### src/rtl/bird_pkg.sv
// Shared encodings for the bird control FSM and its datapath: control states,
// direction latch values, colours, screen bounds and plot port widths.
package bird_pkg;

    localparam logic [3:0] B_START   = 4'd0;
    localparam logic [3:0] B_RAISING = 4'd1;
    localparam logic [3:0] B_FALLING = 4'd2;
    localparam logic [3:0] B_STOP    = 4'd3;
    localparam logic [3:0] B_DRAW    = 4'd4;

    typedef enum logic [1:0] {
        DIR_HOLD = 2'd0,
        DIR_UP   = 2'd1,
        DIR_DOWN = 2'd2
    } dir_t;

    localparam int unsigned COLOUR_W = 3;
    localparam logic [COLOUR_W-1:0] COL_BIRD = 3'b110;
    localparam logic [COLOUR_W-1:0] COL_BG   = 3'b000;

    localparam int unsigned SCREEN_TOP    = 0;
    localparam int unsigned SCREEN_BOTTOM = 116;

    localparam int unsigned X_W = 8;
    localparam int unsigned Y_W = 7;

endpackage

### src/rtl/sprite_scan.sv
// SIZE x SIZE row-major cell counter; exposes next-cycle row/col so the
// owner can register plot coordinates in step with the scan.
module sprite_scan #(
    parameter int unsigned SIZE = 4
) (
    input  logic                      clk,
    input  logic                      reset,
    input  logic                      start,
    output logic [$clog2(SIZE)-1:0]   row_nx_c,
    output logic [$clog2(SIZE)-1:0]   col_nx_c,
    output logic                      done_c
);

    localparam int unsigned SW = $clog2(SIZE);
    localparam int unsigned CW = 2 * SW;
    localparam logic [CW-1:0] LAST = CW'(SIZE * SIZE - 1);

    logic [CW-1:0] cnt, cnt_nx;
    logic          active, active_nx;

    assign done_c = active && (cnt == LAST);

    always_comb begin
        cnt_nx    = cnt;
        active_nx = active;
        if (start) begin
            cnt_nx    = '0;
            active_nx = 1'b1;
        end else if (active) begin
            if (done_c) begin
                active_nx = 1'b0;
            end else begin
                cnt_nx = cnt + CW'(1);
            end
        end
    end

    assign row_nx_c = cnt_nx[CW-1:SW];
    assign col_nx_c = cnt_nx[SW-1:0];

    always_ff @(posedge clk) begin
        if (reset) begin
            cnt    <= '0;
            active <= 1'b0;
        end else begin
            cnt    <= cnt_nx;
            active <= active_nx;
        end
    end

endmodule

### src/rtl/bird_datapath.sv
// Bird vertical-position datapath: erase/move/redraw of the sprite per frame tick.
// Define BIRD_GRAVITY_EN for an accelerating fall (step grows by 1 per move, max 4).
module bird_datapath
    import bird_pkg::*;
#(
    parameter int unsigned X_POS      = 20,
    parameter int unsigned START_Y    = 60,
    parameter int unsigned SIZE       = 4,
    parameter int unsigned STEP       = 1,
    parameter int unsigned RISE_LIMIT = 12,
    parameter int unsigned TOP_Y      = SCREEN_TOP,
    parameter int unsigned BOTTOM_Y   = SCREEN_BOTTOM,
    parameter logic [COLOUR_W-1:0] BIRD_COLOUR = COL_BIRD,
    parameter logic [COLOUR_W-1:0] BG_COLOUR   = COL_BG
) (
    input  logic                clk,
    input  logic                reset,
    input  logic [3:0]          state,
    input  logic                frame_tick,
    output logic [X_W-1:0]      x,
    output logic [Y_W-1:0]      y,
    output logic [COLOUR_W-1:0] colour,
    output logic                plot,
    output logic                flag,
    output logic                hit_floor,
    output logic                busy,
    output logic [Y_W-1:0]      bird_y
);

    localparam int unsigned SW = $clog2(SIZE);
    localparam int unsigned RW = Y_W + 1;

    localparam logic [1:0] S_IDLE     = 2'd0;
    localparam logic [1:0] S_ERASE    = 2'd1;
    localparam logic [1:0] S_UPDATE   = 2'd2;
    localparam logic [1:0] S_DRAW_SPR = 2'd3;

    logic [1:0]          fsm, fsm_nx;
    dir_t                dir, dir_nx;
    logic                repos, repos_nx;
    logic                pending, pending_nx;
    logic [Y_W-1:0]      rise_cnt, rise_nx;
    logic                flag_nx;
    logic [Y_W-1:0]      bird_y_nx;
    logic                tick_ok;
    logic                repos_req;

    logic                plot_nx, busy_nx;
    logic [X_W-1:0]      x_nx;
    logic [Y_W-1:0]      y_nx;
    logic [COLOUR_W-1:0] colour_nx;

    logic                scan_start, scan_done_c;
    logic [SW-1:0]       scan_row_c, scan_col_c;

    logic [Y_W-1:0]      up_y, moved, dn_y;
    logic [RW-1:0]       rise_sum, dn_sum;
    logic [2:0]          down_step;

    // Clamped move arithmetic, one bit wider so nothing wraps at row 0 or 127
    assign up_y     = ({1'b0, bird_y} < RW'(TOP_Y + STEP)) ? Y_W'(TOP_Y)
                                                          : bird_y - Y_W'(STEP);
    assign moved    = bird_y - up_y;
    assign rise_sum = {1'b0, rise_cnt} + {1'b0, moved};
    assign dn_sum   = {1'b0, bird_y} + RW'(down_step);
    assign dn_y     = (dn_sum > RW'(BOTTOM_Y)) ? Y_W'(BOTTOM_Y) : dn_sum[Y_W-1:0];

    assign repos_req = repos || (state == B_START);
    assign hit_floor = (bird_y == Y_W'(BOTTOM_Y));

`ifdef BIRD_GRAVITY_EN
    localparam logic [2:0] GRAV_MAX = 3'd4;
    logic [2:0] grav_step;

    always_ff @(posedge clk) begin
        if (reset) begin
            grav_step <= 3'(STEP);
        end else if (state == B_RAISING || state == B_START) begin
            grav_step <= 3'(STEP);
        end else if (fsm == S_UPDATE && !repos && dir == DIR_DOWN && grav_step < GRAV_MAX) begin
            grav_step <= grav_step + 3'd1;
        end
    end

    assign down_step = grav_step;
`else
    assign down_step = 3'(STEP);
`endif

    // Sequencer, direction latch and position update
    always_comb begin
        fsm_nx     = fsm;
        pending_nx = pending;
        dir_nx     = dir;
        repos_nx   = repos;
        rise_nx    = rise_cnt;
        flag_nx    = flag;
        bird_y_nx  = bird_y;
        scan_start = 1'b0;
        tick_ok    = 1'b0;

        if (fsm == S_UPDATE) begin
            repos_nx = 1'b0;
            if (repos) begin
                bird_y_nx = Y_W'(START_Y);
            end else if (dir == DIR_UP) begin
                bird_y_nx = up_y;
                rise_nx   = rise_sum[Y_W] ? '1 : rise_sum[Y_W-1:0];
                if (rise_sum >= RW'(RISE_LIMIT) || up_y == Y_W'(TOP_Y)) begin
                    flag_nx = 1'b1;
                end
            end else if (dir == DIR_DOWN) begin
                bird_y_nx = dn_y;
            end
        end

        // Clears from the control state take priority over the update above
        case (state)
            B_RAISING: dir_nx = DIR_UP;
            B_FALLING: begin
                dir_nx  = DIR_DOWN;
                rise_nx = '0;
                flag_nx = 1'b0;
            end
            B_STOP:    dir_nx = DIR_HOLD;
            B_START: begin
                dir_nx   = DIR_HOLD;
                rise_nx  = '0;
                flag_nx  = 1'b0;
                repos_nx = 1'b1;
            end
            B_DRAW:    ;
            default:   ;
        endcase

        tick_ok = frame_tick && (state != B_STOP) && (dir_nx != DIR_HOLD || repos_req);

        case (fsm)
            S_IDLE: begin
                if (pending || tick_ok) begin
                    fsm_nx     = S_ERASE;
                    scan_start = 1'b1;
                    pending_nx = 1'b0;
                end
            end
            S_ERASE: begin
                if (scan_done_c) fsm_nx = S_UPDATE;
            end
            S_UPDATE: begin
                fsm_nx     = S_DRAW_SPR;
                scan_start = 1'b1;
            end
            default: begin
                if (scan_done_c) fsm_nx = S_IDLE;
            end
        endcase

        if (fsm != S_IDLE && tick_ok) pending_nx = 1'b1;
    end

    sprite_scan #(.SIZE(SIZE)) u_scan (
        .clk      (clk),
        .reset    (reset),
        .start    (scan_start),
        .row_nx_c (scan_row_c),
        .col_nx_c (scan_col_c),
        .done_c   (scan_done_c)
    );

    // Plot port values for the cycle the sequencer is about to enter
    always_comb begin
        plot_nx   = (fsm_nx == S_ERASE) || (fsm_nx == S_DRAW_SPR);
        busy_nx   = (fsm_nx != S_IDLE);
        colour_nx = (fsm_nx == S_DRAW_SPR) ? BIRD_COLOUR : BG_COLOUR;
        x_nx      = x;
        y_nx      = y;
        if (plot_nx) begin
            x_nx = X_W'(X_POS) + X_W'(scan_col_c);
            y_nx = bird_y_nx + Y_W'(scan_row_c);
        end
    end

    always_ff @(posedge clk) begin
        if (reset) begin
            fsm      <= S_IDLE;
            dir      <= DIR_HOLD;
            repos    <= 1'b0;
            pending  <= 1'b0;
            rise_cnt <= '0;
            flag     <= 1'b0;
            bird_y   <= Y_W'(START_Y);
            plot     <= 1'b0;
            busy     <= 1'b0;
            x        <= '0;
            y        <= '0;
            colour   <= BG_COLOUR;
        end else begin
            fsm      <= fsm_nx;
            dir      <= dir_nx;
            repos    <= repos_nx;
            pending  <= pending_nx;
            rise_cnt <= rise_nx;
            flag     <= flag_nx;
            bird_y   <= bird_y_nx;
            plot     <= plot_nx;
            busy     <= busy_nx;
            x        <= x_nx;
            y        <= y_nx;
            colour   <= colour_nx;
        end
    end

endmodule

### config.mk
export PLATFORM = ihp-sg13g2
export DESIGN_NAME = bird_datapath
export DESIGN_NICKNAME = d
export VERILOG_FILES = /design/src/rtl/bird_pkg.sv /design/src/rtl/sprite_scan.sv /design/src/rtl/bird_datapath.sv
export SDC_FILE = /design/constraint.sdc
export NUM_CORES = 1
export LEC_CHECK = 0
export CAP_MARGIN = 40
export CORE_MARGIN = 35
export CORE_UTILIZATION = 63
export DETAILED_ROUTE_END_ITERATION = 10
export DONT_BUFFER_PORTS = 1
export GPL_TIMING_DRIVEN = 0
export PLACE_DENSITY_LB_ADDON = 0.12
export SLEW_MARGIN = 20
export SYNTH_ARGS = -nofsm -noshare
export SYNTH_HDL_FRONTEND = slang
export SYNTH_HIERARCHICAL = 1
export SYNTH_SLANG_ARGS = --single-unit
### constraint.sdc
create_clock -name clk -period 1.93 [get_ports clk]
set_input_delay 0.193 -clock clk [delete_from_list [all_inputs] [get_ports clk]]
set_output_delay 0.193 -clock clk [all_outputs]
set_load 0.005 [all_outputs]
### ihp-sg13g2_excerpts/config.mk
# Some lines of ihp-sg13g2/config.mk
# The design's config.mk overrides what is set with ?=.
export DONT_USE_CELLS += \
sg13g2_lgcp_1 \
sg13g2_sighold \
sg13g2_slgcp_1 \
sg13g2_dfrbp_2
export MIN_ROUTING_LAYER    ?= Metal2
export MAX_ROUTING_LAYER    ?= Metal5
### ihp-sg13g2_excerpts/tech.lef
# Some lines of ihp-sg13g2/lef/sg13g2_tech.lef
LAYER Metal1
  TYPE ROUTING ;
  DIRECTION HORIZONTAL ;
  PITCH 0.42 ;
  WIDTH 0.16 ;
END Metal1
LAYER Metal2
  TYPE ROUTING ;
  DIRECTION VERTICAL ;
  PITCH 0.48 ;
  WIDTH 0.20 ;
END Metal2
LAYER Metal3
  TYPE ROUTING ;
  DIRECTION HORIZONTAL ;
  PITCH 0.42 ;
  WIDTH 0.20 ;
END Metal3
LAYER Metal4
  TYPE ROUTING ;
  DIRECTION VERTICAL ;
  PITCH 0.48 ;
  WIDTH 0.20 ;
END Metal4
LAYER Metal5
  TYPE ROUTING ;
  DIRECTION HORIZONTAL ;
  PITCH 0.42 ;
  WIDTH 0.20 ;
END Metal5
# Some lines of ihp-sg13g2/lef/sg13g2_stdcell.lef
SITE CoreSite
  CLASS CORE ;
  SIZE 0.48 BY 3.78 ;
END CoreSite
### ihp-sg13g2_excerpts/setRC.tcl
# Some lines of ihp-sg13g2/setRC.tcl
# Resistance in kohm and capacitance in pF, per um of wire. Final timing uses extracted values instead.
set_layer_rc -layer Metal2 -resistance 2.53519E-03 -capacitance 1.69121E-04
set_layer_rc -layer Metal3 -resistance 1.54329E-03 -capacitance 1.82832E-04
set_layer_rc -layer Metal4 -resistance 6.31424E-04 -capacitance 1.66454E-04
set_layer_rc -layer Metal5 -resistance 6.84051E-04 -capacitance 8.57431E-05
set_wire_rc -signal -resistance 2.07259E-03 -capacitance 1.73072E-04
set_wire_rc -clock -resistance 2.48603E-03 -capacitance 1.44812E-04
### ihp-sg13g2_excerpts/cells.lib
/* Excerpt of the cell library that the flow read, with its values unchanged. It holds, for a
   selection of cell families, the type with the most total area after synthesis (run 1). It also
   covers part of the worst setup path after layout (run 1). Delay tables are given for some arcs of
   that path, cut to the rows and columns near its slews and loads. Of an arc's conditions, only
   those that set its delay on the path are kept. Everything else is left out. */
/* ihp-sg13g2/lib/sg13g2_stdcell_typ_1p20V_25C.lib */
library (sg13g2_stdcell_typ_1p20V_25C) {
  delay_model : table_lookup;
  capacitive_load_unit (1,pf);
  leakage_power_unit : "1pW";
  time_unit : "1ns";
  voltage_unit : "1V";
  input_threshold_pct_fall : 50;
  input_threshold_pct_rise : 50;
  nom_temperature : 25;
  nom_voltage : 1.2;
  output_threshold_pct_fall : 50;
  output_threshold_pct_rise : 50;
  slew_lower_threshold_pct_fall : 20;
  slew_lower_threshold_pct_rise : 20;
  slew_upper_threshold_pct_fall : 80;
  slew_upper_threshold_pct_rise : 80;
  operating_conditions (sg13g2_stdcell_typ_1p20V_25C) {
    process : 1;
    temperature : 25;
    voltage : 1.2;
  }
  lu_table_template (TIMING_DELAY_7x7ds1) {
    variable_1 : input_net_transition;
    variable_2 : total_output_net_capacitance;
  }
  cell (sg13g2_a21oi_1) {
    area : 9.072;
    cell_leakage_power : 114.477;
    pin (Y) {
      direction : "output";
      function : "!((A1*A2)+B1)";
    }
    pin (A1) {
      direction : "input";
      capacitance : 0.00301392;
    }
    pin (A2) {
      direction : "input";
      capacitance : 0.00304949;
    }
    pin (B1) {
      direction : "input";
      capacitance : 0.00287829;
    }
  }
  cell (sg13g2_and2_1) {
    area : 9.072;
    pin (X) {
      direction : "output";
      function : "(A*B)";
      timing () {
        related_pin : "B";
        timing_sense : positive_unate;
        timing_type : combinational;
        cell_rise (TIMING_DELAY_7x7ds1) {
          index_1 ("0.0966, 0.174, 0.3294");
          index_2 ("0.001, 0.0234");
          values ( \
            "0.101782, 0.171414", \
            "0.12286, 0.19369", \
            "0.153264, 0.226618" \
          );
        }
      }
    }
    pin (A) {
      direction : "input";
      capacitance : 0.00254256;
    }
    pin (B) {
      direction : "input";
      capacitance : 0.00253612;
    }
  }
  cell (sg13g2_buf_16) {
    area : 45.36;
    pin (X) {
      direction : "output";
      function : "A";
      timing () {
        related_pin : "A";
        timing_sense : positive_unate;
        timing_type : combinational;
        cell_fall (TIMING_DELAY_7x7ds1) {
          index_1 ("0.0186, 0.0966, 0.174, 0.3294");
          index_2 ("0.001, 0.3744");
          values ( \
            "0.0631229, 0.12956", \
            "0.100157, 0.167888", \
            "0.124746, 0.194519", \
            "0.160312, 0.234926" \
          );
        }
      }
    }
    pin (A) {
      direction : "input";
      capacitance : 0.0170499;
    }
  }
  cell (sg13g2_dfrbpq_1) {
    area : 48.9888;
    cell_leakage_power : 510.516;
    pin (Q) {
      direction : "output";
      function : "IQ";
      timing () {
        related_pin : "CLK";
        timing_sense : non_unate;
        timing_type : rising_edge;
        cell_fall (TIMING_DELAY_7x7ds1) {
          index_1 ("0.0186, 0.0966");
          index_2 ("0.0234, 0.039");
          values ( \
            "0.209118, 0.243731", \
            "0.246853, 0.281603" \
          );
        }
      }
    }
    pin (CLK) {
      direction : "input";
      capacitance : 0.00276968;
    }
    pin (D) {
      direction : "input";
      capacitance : 0.00141962;
    }
    pin (RESET_B) {
      direction : "input";
      capacitance : 0.00508666;
    }
    ff (IQ,IQN) {
      clear : "RESET_B'";
      clocked_on : "CLK";
      next_state : "D";
    }
  }
  cell (sg13g2_mux2_1) {
    area : 18.144;
    pin (X) {
      direction : "output";
      function : "(!S*A0)+(S*A1)";
      timing () {
        related_pin : "S";
        timing_sense : negative_unate;
        timing_type : combinational;
        when : "(A0 * !A1)";
        cell_fall (TIMING_DELAY_7x7ds1) {
          index_1 ("0.0186, 0.0966, 0.174");
          index_2 ("0.001, 0.0234");
          values ( \
            "0.138607, 0.204684", \
            "0.171992, 0.237997", \
            "0.193266, 0.259153" \
          );
        }
      }
    }
    pin (A0) {
      direction : "input";
      capacitance : 0.00278055;
    }
    pin (A1) {
      direction : "input";
      capacitance : 0.00288461;
    }
    pin (S) {
      direction : "input";
      capacitance : 0.00505031;
    }
  }
  cell (sg13g2_nand2_1) {
    area : 7.2576;
    cell_leakage_power : 81.2456;
    pin (Y) {
      direction : "output";
      function : "!(A*B)";
    }
    pin (A) {
      direction : "input";
      capacitance : 0.00288593;
    }
    pin (B) {
      direction : "input";
      capacitance : 0.00297812;
    }
  }
  cell (sg13g2_nand2b_1) {
    area : 9.072;
    pin (Y) {
      direction : "output";
      function : "!(!A_N*B)";
      timing () {
        related_pin : "B";
        timing_sense : negative_unate;
        timing_type : combinational;
        cell_fall (TIMING_DELAY_7x7ds1) {
          index_1 ("0.174, 0.3294");
          index_2 ("0.001, 0.0234");
          values ( \
            "0.0754259, 0.198831", \
            "0.0940075, 0.24977" \
          );
        }
      }
    }
    pin (A_N) {
      direction : "input";
      capacitance : 0.00224218;
    }
    pin (B) {
      direction : "input";
      capacitance : 0.00302537;
    }
  }
  cell (sg13g2_nor2_1) {
    area : 7.2576;
    cell_leakage_power : 82.9235;
    pin (Y) {
      direction : "output";
      function : "!(A+B)";
    }
    pin (A) {
      direction : "input";
      capacitance : 0.00304068;
    }
    pin (B) {
      direction : "input";
      capacitance : 0.00291906;
    }
  }
  cell (sg13g2_o21ai_1) {
    area : 9.072;
    cell_leakage_power : 126.64;
    pin (Y) {
      direction : "output";
      function : "!((A1+A2)*B1)";
      timing () {
        related_pin : "B1";
        timing_sense : negative_unate;
        timing_type : combinational;
        when : "(!A1 * A2)";
        cell_fall (TIMING_DELAY_7x7ds1) {
          index_1 ("0.0186, 0.0966");
          index_2 ("0.001, 0.0234, 0.039");
          values ( \
            "0.0305325, 0.125421, 0.189685", \
            "0.0513187, 0.164905, 0.230136" \
          );
        }
      }
    }
    pin (A1) {
      direction : "input";
      capacitance : 0.00337155;
    }
    pin (A2) {
      direction : "input";
      capacitance : 0.0033406;
    }
    pin (B1) {
      direction : "input";
      capacitance : 0.00320963;
    }
  }
}
# ---- The excerpt's cells in the synthesized netlist (run 1)
# lib_cell count total_area_um2
set synth_cell_usage {}
lappend synth_cell_usage {dfrbpq_1 38 1861.6}
lappend synth_cell_usage {a21oi_1 25 226.8}
lappend synth_cell_usage {nand2_1 30 217.7}
lappend synth_cell_usage {o21ai_1 20 181.4}
lappend synth_cell_usage {nor2_1 23 166.9}
lappend synth_cell_usage {buf_16 3 136.1}
lappend synth_cell_usage {and2_1 12 108.9}
lappend synth_cell_usage {mux2_1 6 108.9}
lappend synth_cell_usage {nand2b_1 8 72.6}
lappend synth_cell_usage {{other types (31)} 127 1407.8}
lappend synth_cell_usage {{all cells} 292 4488.7}

# ---- Worst setup path after layout (run 1), arc by arc
# Loads are pin plus wire capacitance. Wire resistance can move a delay away from a plain table lookup.
dict set report layout_launch {
  kind {reg-to-reg}
  launch_clk_at_ns 0.2240
}
# lib_cell pins edges wire_delay_in_ns input_transition_ns load_pF arc_delay_ns out_arrival_ns
set layout_path_arcs {}
lappend layout_path_arcs {dfrbpq_1 {CLK -> Q} {rise -> fall} 0.0000 0.0444 0.0301 0.2364 0.4604}
lappend layout_path_arcs {buf_16 {A -> X} {fall -> fall} 0.0001 0.0977 0.0170 0.1034 0.5639}
lappend layout_path_arcs {buf_1 {A -> X} {fall -> fall} 0.0001 0.0220 0.0471 0.1620 0.7260}
lappend layout_path_arcs {nor3_2 {A -> Y} {fall -> rise} 0.0002 0.1502 0.0156 0.1725 0.8987}
lappend layout_path_arcs {and2_1 {B -> X} {rise -> rise} 0.0003 0.1416 0.0085 0.1376 1.0366}
lappend layout_path_arcs {o21ai_1 {B1 -> Y} {rise -> fall} 0.0001 0.0484 0.0046 0.0546 1.0913}
lappend layout_path_arcs {a221oi_1 {B2 -> Y} {fall -> rise} 0.0000 0.0573 0.0156 0.2522 1.3436}
lappend layout_path_arcs {nand2b_1 {B -> Y} {rise -> fall} 0.0003 0.2524 0.0143 0.1676 1.5115}
lappend layout_path_arcs {nor3_2 {B -> Y} {fall -> rise} 0.0002 0.1221 0.0150 0.1591 1.6708}
lappend layout_path_arcs {mux2_1 {S -> X} {rise -> fall} 0.0002 0.1329 0.0094 0.2068 1.8778}
lappend layout_path_arcs {o21ai_1 {B1 -> Y} {fall -> rise} 0.0001 0.0524 0.0026 0.0426 1.9204}
dict set report layout_capture {
  t_arrival_ns 1.9205
  required_ns 2.0225
  setup_slack_ns 0.1021
}

==> run metrics, run 1 <==
minimum hold slack 0.0232 ns; Leak 0.124 µW; via density per instance 6.12; routed len/inst 24.2 µm; Total GRT Usage 4.86%; Root Buffer buf_4; worst-path cell chain buf_16 -> buf_1 -> nor3_2 -> and2_1 -> o21ai_1 -> a221oi_1 -> nand2b_1 -> nor3_2 -> mux2_1 -> o21ai_1; fin crit share 94.7%; Total Wirelength 8710 µm; number of max-fanout violations in the final report 0; HP Class in2reg; Die Span Y 154 µm; Design Area, Final 5080 µm²; Area after DPL 4870 µm²; TritonCTS Buffers 9; Tapcells 0; I/O pin cnt 36; Period minus WS final 1.83 ns; GP Congestion 0.506; fill count 312; CTS H-tree depth 3; top_reg_cell synth dfrbpq_1; via count 2,202; Max Slew Vio Count 0; Tot Pwr 1580 µW; library cells used by synthesis 40; final setup vio count 0; # hold bufs at CTS 0; starting density of the core 67.3%; # DRC 0; Mean Syn Cell Area 15.4 µm²; maximum clock rate 547 MHz; routing usage on Metal4 0%; FF-to-FF Start bird_y[1]$_SDFF_PP0_; min-delay src reset; worst slack at placement -0.132 ns; Final Skew 0.00562 ns; Worst Path Class, Setup reg2reg; clock latency on the worst-skew pair 0.22 ns; GR peak layer Metal2; initial antenna violation count 0; DIE WIDTH 154 µm; Inserted Diodes 0; Cell Area, Synth 4490 µm²; CTS max path bufs 2; GR Util Metal3 8.00%; r2r setup slk 0.10 ns; outcome completed; Mapped Cells 292; Seq/Total Area, Yosys 41.5%; # Max-Cap Violations 0; ANT nets after route 0; grt total ovfl 0; largest net degree at the start of global routing 9; DRT iter0 DRCs 158; share of cells above drive strength 1 14.2%; CP Max Fanout 8; count of final hold-check violations 0; CP Launch Type flip-flop; CTS tree built; FF/Latch Area 1860 µm²; # port buffers 0; area occupied by multi-input gates 2210 µm²; vias in the first global route 2,144; CP max stage delay 0.25 ns; Reg2Reg Depth 10; most frequent cells in the layout tiehi, dfrbpq_1, nand2_1; synth warn 4; VDD IR max 0.00392 V; row count 21; DRT Pass-1 Iters 4; slowest stage cell, crit path a221oi_1; Syn-to-layout area delta 13.1%; Final Util 76.1%; max_slew headroom 89.0%; clk sinks 38; total die area 23,800 µm²; Final #Nets 367; worst setup path startpoint bird_y[1]$_SDFF_PP0_; global-route wire length before repair 13,300 µm; Reg clk slew, reported paths 0.04 ns; Reg-to-Reg End y[4]$_SDFFE_PP0P_; min setup slack post-route 0.102 ns; #FFs+latches synth 38; Pwr Density 312 nW/µm²; Arr. time, crit path 1.92 ns; Least-Margin Pin Slew 0.276 ns; CP endpoint y[4]$_SDFFE_PP0P_; commonest non-fill, non-tap cell in the layout tiehi; data required time of the worst path 2.02 ns; DP HPWL 6690 µm; Crit. End Element flip-flop; core area 6670 µm²; GRT Metal2 Usage 11.8%
cell families after synthesis:
group,count (synthesis),share of synthesized area (%)
XOR/XNOR,7,2.26
multiplexers,6,2.43
buffers and inverters,35,9.38
other,3,0.485
flip-flops,38,41.5
AO/OA/AOI/OAI,66,15.4
AND/OR/NAND/NOR,137,28.6
flip-flops by register name (all words and copies together), names as in the netlist, 2 cells and up:
signal      count
x               3
dir             2
u_scan/cnt      4
rise_cnt        7
y               7
bird_y          7
fsm             2
worst max-delay path, delay by kind of cell, from the launching register on:
family	cells	cell delay, ns
buffers and inverters	2	0.26
AO/OA/AOI/OAI	3	0.34
flip-flops	1	0.24
AND/OR/NAND/NOR	4	0.64
multiplexers	1	0.21
worst min-delay path by stage:
stage	to	cells after the start	slack [ns]
floorplan	u_scan/active$_SDFF_PP0_	1	0.25
global placement	u_scan/active$_SDFF_PP0_	1	0.26
detailed placement	u_scan/active$_SDFF_PP0_	1	0.26
CTS	u_scan/active$_SDFF_PP0_	1	0.02
global route	u_scan/active$_SDFF_PP0_	1	0.0002
finish	u_scan/active$_SDFF_PP0_	1	0.02
area by class of cell:
type / instances / share of cell area (%)
buffer: 20 / 6.65
clock inverter: 2 / 0.214
sequential: 38 / 36.7
tie: 43 / 6.15
multi-input combinational: 216 / 43.6
timing repair buffer: 17 / 2.50
inverter: 15 / 1.64
clock buffer: 9 / 2.57
cell usage after synthesis, types with 3 or more instances:
library cell  instances  share of area, %
dfrbpq_1             38                41
nand2_1              30               4.9
a21oi_1              25               5.1
nor2_1               23               3.7
o21ai_1              20               4.0
inv_1                14               1.7
and2_1               12               2.4
buf_1                10               1.6
nand3_1              10               2.0
a221oi_1              8               2.6
nand2b_1              8               1.6
nor3_1                8               1.6
nor2b_1               7               1.4
nor4_1                7               1.7
mux2_1                6               2.4
xnor2_1               6               1.9
a21oi_2               5               1.6
nor3_2                5               1.8
a21o_1                4               1.1
a22oi_1               4              0.97
and3_1                4               1.1
buf_4                 4               1.3
and2_2                3              0.73
buf_16                3               3.0
buf_8                 3               1.6
nand2b_2              3              0.97
nand4_1               3              0.73
or2_1                 3              0.61
where the power goes:
part           switching [µW]  internal [µW]
clock                     181            174
combinational            69.6           49.8
sequential               18.1           1090
total                     269           1310
through the flow:
stage          TNS, ns  std cells
5_1_grt        -0.0311        360
3_5_place_dp    -0.378        344
2_1_floorplan        0        332
4_1_cts              0        356
3_3_place_gp         0        332
6_report             0        360
what timing repair did:
item | CTS | global route
pin swaps | 1 | 5
setup buffers | 1 | 4
endpoints found under the setup margin | 5 | 5
gates resized for setup | 2 | 4
per-layer routing:
metal / vias up / wire (µm) / share of wire, %
Metal3: 97 / 4040 / 46
Metal2: 983 / 4240 / 49
Metal4: 0 / 422 / 4.8
Metal1: 1122 / - / -
Metal5: - / 0 / 0
No activity file was read; power rests on OpenSTA's default activity.
==> run 2: changes to the inputs <==
- CORE_UTILIZATION: 63 -> 37
- CTS_BUF_LIST: not set -> sg13g2_buf_2 sg13g2_buf_4 sg13g2_buf_8
==> run 2 against run 1 <==
- non-clock buffer count grew 2
- critical endpoint unchanged
- worst hold slack better by 0.0075 ns
- routed wire length is 3.4% higher
- die area up 36%
- utilization down 32 points
- combinational power barely moved
- total power up 0.86%
- fmax is 1.7% higher
- via count fell by 3.0%
- clock-buffer cell count unchanged
- final area is 0.32% higher
- register-to-register slack better by 0.03 ns
- largest cell class unchanged
==> run metrics, run 2 (synthesis results as in run 1) <==
Int Power 1310 µW; I/O pin cnt 36; Max Slew Vio Count 0; maximum clock rate 556 MHz; Total GRT Usage 3.73%; unrepaired setup endpoints after global routing false; Reg2Reg Depth 13; DRT iter0 DRCs 97; Clk pwr share 23.2%; Top Registers bird_y: 7 flops, rise_cnt: 7 flops, y: 7 flops; net switching power 282 µW; Tot Pwr 1600 µW; # port buffers 0; outcome completed; TritonCTS Buffers 9; via count 2,136; WL Metal4 255 µm; Metal3 Wirelength 3820 µm; # DRC 0; most frequent cells in the layout dfrbpq_1, tiehi, nand2_1; Crit. End Element flip-flop; global-route wire length before repair 13,800 µm; largest net degree at the start of global routing 9; clk sinks 38; data required time of the worst path 2.03 ns; Least-Margin Pin Slew 0.291 ns; via density per instance 5.90; DIE WIDTH 180 µm; CP endpoint y[4]$_SDFFE_PP0P_; number of max-fanout violations in the final report 0; fin crit share 93.1%; Pwr Density 313 nW/µm²; CTS tree built; Worst Path Class, Setup reg2reg; Inserted Diodes 0; Final Util 43.8%; routed len/inst 24.9 µm; sequential share of power 69.4%; max_slew headroom 88.4%; CP Launch Type flip-flop; GP Congestion 0.483; worst setup path startpoint dir[0]$_SDFF_PP0_; # Max-Cap Violations 0; CTS H-tree depth 3; Total Wirelength 9000 µm; Reg clk slew, reported paths 0.04 ns; Tapcells 0; HP Class in2reg; Reg-to-Reg End y[4]$_SDFFE_PP0P_; final setup vio count 0; vias in the first global route 2,088; DP HPWL 7070 µm; CP Max Fanout 8; Combinational Power Share 7.4%; r2r setup slk 0.13 ns; FF-to-FF Start dir[0]$_SDFF_PP0_; DR top layer Metal5; grt total ovfl 0; share of cells above drive strength 1 13.5%; wl on Metal2 4890 µm; Root Buffer buf_4; Die Span Y 180 µm; core area 11,600 µm²; VDD IR max 0.00237 V; count of final hold-check violations 0; Leak 0.431 µW; fill count 715; CTS max path bufs 2; Arr. time, crit path 1.90 ns; initial antenna violation count 0; row count 28; clock latency on the worst-skew pair 0.24 ns; DRT Pass-1 Iters 4; Sw Share 17.7%; Final Skew 0.00989 ns; Syn-to-layout area delta 13.5%; total die area 32,500 µm²; Period minus WS final 1.80 ns; ANT nets after route 0; starting density of the core 38.6%; Final #Nets 369
-- run 2: cell count changes in the layout (fill, tap and decap cells not counted), sizes merged --
cell / before / now
buf: 46 / 47
dlygate4sd3: 0 / 1
-- run 2: power by group through the flow --
stage / clock (µW) / combinational [µW] / sequential (µW)
finish: 370 / 119 / 1110
global route: 417 / 133 / 1110
CTS: 385 / 115 / 1110
detailed placement: 0 / 113 / 1120
global placement: 0 / 109 / 1120
floorplan: 0 / 88.4 / 1110
-- run 2: layer usage --
metal	track usage, %	vias to the layer above
Metal3	5.80	64
Metal1	-	1129
Metal5	0	-
Metal4	0	2
Metal2	9.50	941
-- run 2: repair_timing --
action / CTS / global route
pin swaps: 1 / 2
setup endpoints to repair: 6 / 5
hold endpoints to repair: 0 / 2
hold buffers: 0 / 1
gates resized for setup: 3 / 1
setup buffers: 1 / 5
-- run 2: worst min path at each step --
stage               start                       end  depth (start not counted)
detailed placement  reset  u_scan/active$_SDFF_PP0_                          1
finish              reset         fsm[1]$_SDFF_PP0_                          1
global placement    reset  u_scan/active$_SDFF_PP0_                          1
floorplan           reset  u_scan/active$_SDFF_PP0_                          1
global route        reset         fsm[1]$_SDFF_PP0_                          1
CTS                 reset  u_scan/active$_SDFF_PP0_                          1
-- run 2: worst max-delay path, stage by stage (launching register included) --
cell	delay [ns]
dfrbpq_1	0.20
buf_16	0.09
buf_2	0.12
or3_2	0.18
mux2_1	0.14
a21oi_2	0.11
a21oi_2	0.08
nor2b_1	0.10
inv_1	0.06
a21oi_2	0.11
a21oi_2	0.12
nor3_2	0.14
mux2_1	0.19
o21ai_1	0.04
-- run 2: layout make-up --
cell class	instances	area [µm²]	share of cell area [%]
Clock inverter	2	10.9	0.214
Multi-Input combinational cell	216	2210	43.3
Sequential cell	38	1860	36.6
Clock buffer	9	131	2.57
Timing Repair Buffer	19	151	2.96
Buffer	20	337	6.63
Tie cell	43	312	6.13
Inverter	15	83.5	1.64
-- run 2: per-stage QoR --
step                      instances  TNS [ns]  hold WS, ns  area (µm²)  worst slack [ns]
final                           362         0       0.0307        5090             0.132
after floorplan                 332         0        0.249        4780             0.251
after global placement          332  -0.00228        0.256        4780          -0.00228
after global routing            362         0       0.0187        5090          0.000531
after detailed placement        344    -0.591        0.259        4870            -0.162
after CTS                       356         0      0.00608        5040            0.0355
==> run 3: changes to the inputs <==
- GPL_ROUTABILITY_DRIVEN: not set -> 1
- PLACE_DENSITY_LB_ADDON: 0.12 -> not set
- SLEW_MARGIN: 20 -> not set
==> run 3 against run 2 <==
- first-iteration DRC count decreased by 24%
- clock-buffer cell count unchanged
- clock skew decreased by 0.0041 ns
- combinational power about the same
- setup slack got worse by 0.085 ns
- sequential share of layout area decreased by 0.065 points
- via count increased by 2.7%
- clock power decreased by 4%
- die area unchanged
- global-route usage about the same
- routed wire length increased by 0.21%
- critical path type unchanged
- highest routed layer unchanged
==> run metrics, run 3 (synthesis results as in run 1) <==
outcome completed; count of final hold-check violations 0; final setup vio count 0; worst setup path startpoint bird_y[1]$_SDFF_PP0_; Top Registers bird_y: 7 flops, rise_cnt: 7 flops, y: 7 flops; CTS H-tree depth 3; Crit. End Element flip-flop; Leak 0.427 µW; # port buffers 0; via count 2,194; # DRC 0; Reg-to-Reg End y[6]$_SDFFE_PP0P_; CP Launch Type flip-flop; Tapcells 0; HP Class in2reg; DP HPWL 7130 µm; CP Max Fanout 8; Die Span Y 180 µm; share of cells above drive strength 1 14.1%; GP Congestion 0.493; data required time of the worst path 2.03 ns; routed len/inst 24.9 µm; min setup slack post-route 0.0472 ns; Total GRT Usage 3.70%; largest net degree at the start of global routing 9; global-route wire length before repair 13,700 µm; I/O pin cnt 36; total die area 32,500 µm²; Period minus WS final 1.88 ns; clk sinks 38; Arr. time, crit path 1.98 ns; vias in the first global route 2,080; FF-to-FF Start bird_y[1]$_SDFF_PP0_; Pwr Density 310 nW/µm²; Reg2Reg Depth 10; DRT iter0 DRCs 74; initial antenna violation count 0; via density per instance 6.06; Inserted Diodes 0; CTS tree built; fill count 733; CP endpoint y[6]$_SDFFE_PP0P_; DIE WIDTH 180 µm; Least-Margin Pin Slew 0.390 ns; clock latency on the worst-skew pair 0.23 ns; Reg clk slew, reported paths 0.04 ns; TritonCTS Buffers 9; grt total ovfl 0; Root Buffer buf_4; row count 28; fin crit share 97.6%; Max Slew Vio Count 0; max_slew headroom 84.4%; CTS max path bufs 2; starting density of the core 38.6%; DRT Pass-1 Iters 4; Syn-to-layout area delta 13.7%; Worst Path Class, Setup reg2reg; r2r setup slk 0.05 ns; most frequent cells in the layout dfrbpq_1, tiehi, nand2_1; maximum clock rate 531 MHz; worst slack at placement -0.182 ns; Total Wirelength 9020 µm; Final #Nets 369; VDD IR max 0.00296 V; Final Skew 0.00575 ns; core area 11,600 µm²; # Max-Cap Violations 0; number of max-fanout violations in the final report 0; setup TNS 0 ns; ANT nets after route 0
==> run 3: cell count changes in the layout (fill, tap and decap cells not counted) <==
cell,previous run,this run
buf_1,26,25
buf_2,2,3
nor3_1,8,7
nor3_2,5,6
==> run 3: worst min-delay path by stage <==
stage           from                        to  slack (ns)  cells after the start
2_1_floorplan  reset  u_scan/active$_SDFF_PP0_        0.25                      1
3_3_place_gp   reset  u_scan/active$_SDFF_PP0_        0.26                      1
3_5_place_dp   reset  u_scan/active$_SDFF_PP0_        0.26                      1
4_1_cts        reset  u_scan/active$_SDFF_PP0_       0.005                      1
5_1_grt        reset         fsm[1]$_SDFF_PP0_        0.01                      1
6_report       reset         fsm[1]$_SDFF_PP0_        0.03                      1
==> run 3: area by class of cell <==
class / instances / area (µm²) / share of cell area [%]
clock buffers: 9 / 131 / 2.56
multi-input cells: 216 / 2210 / 43.4
repair buffers: 19 / 152 / 2.99
inverters: 15 / 83.5 / 1.64
plain buffers: 20 / 337 / 6.61
tie cells: 43 / 312 / 6.12
clock inverters: 2 / 10.9 / 0.213
flip-flops and latches: 38 / 1860 / 36.5
==> run 3: critical path, cell delays in order, from the launching register on <==
cell	delay, ns
dfrbpq_1	0.22
buf_16	0.10
buf_1	0.15
nor3_2	0.15
and2_1	0.14
o21ai_1	0.07
a221oi_1	0.35
nand2b_1	0.20
nor4_2	0.16
a21oi_1	0.12
nor3_2	0.10
==> run 3: where the power goes <==
| group | internal (µW) | switching (µW) |
|---|---|---|
| logic | 51.1 | 67.7 |
| registers | 1090 | 18.6 |
| clock network | 174 | 182 |
| total | 1310 | 268 |
==> run 3: per-layer routing <==
layer	wire length, µm	GRT usage [%]	vias up
Metal1	-	-	1129
Metal2	4780	9.49	986
Metal3	3920	5.72	77
Metal4	311	0	2
Metal5	11	0	-
==> run 3: what timing repair did <==
| item | in CTS | in global routing |
|---|---|---|
| gates resized for setup | 2 | 3 |
| setup buffers | 1 | 5 |
| pin swaps | 1 | 2 |
| hold buffers | 0 | 1 |
| setup endpoints to repair | 6 | 6 |
| endpoints found under the hold margin | 0 | 2 |
==> run 3: metrics by stage <==
stage          instance area (µm²)  power, µW  hold WS (ns)  instances  utilization, %
6_report                      5100       1580        0.0333        362            43.9
2_1_floorplan                 4780       1200         0.249        332               -
3_3_place_gp                  4780       1230         0.259        332            41.1
4_1_cts                       5030       1600       0.00469        356            43.2
5_1_grt                       5100       1650       0.00976        362            43.9
3_5_place_dp                  4870       1230         0.260        344            41.8
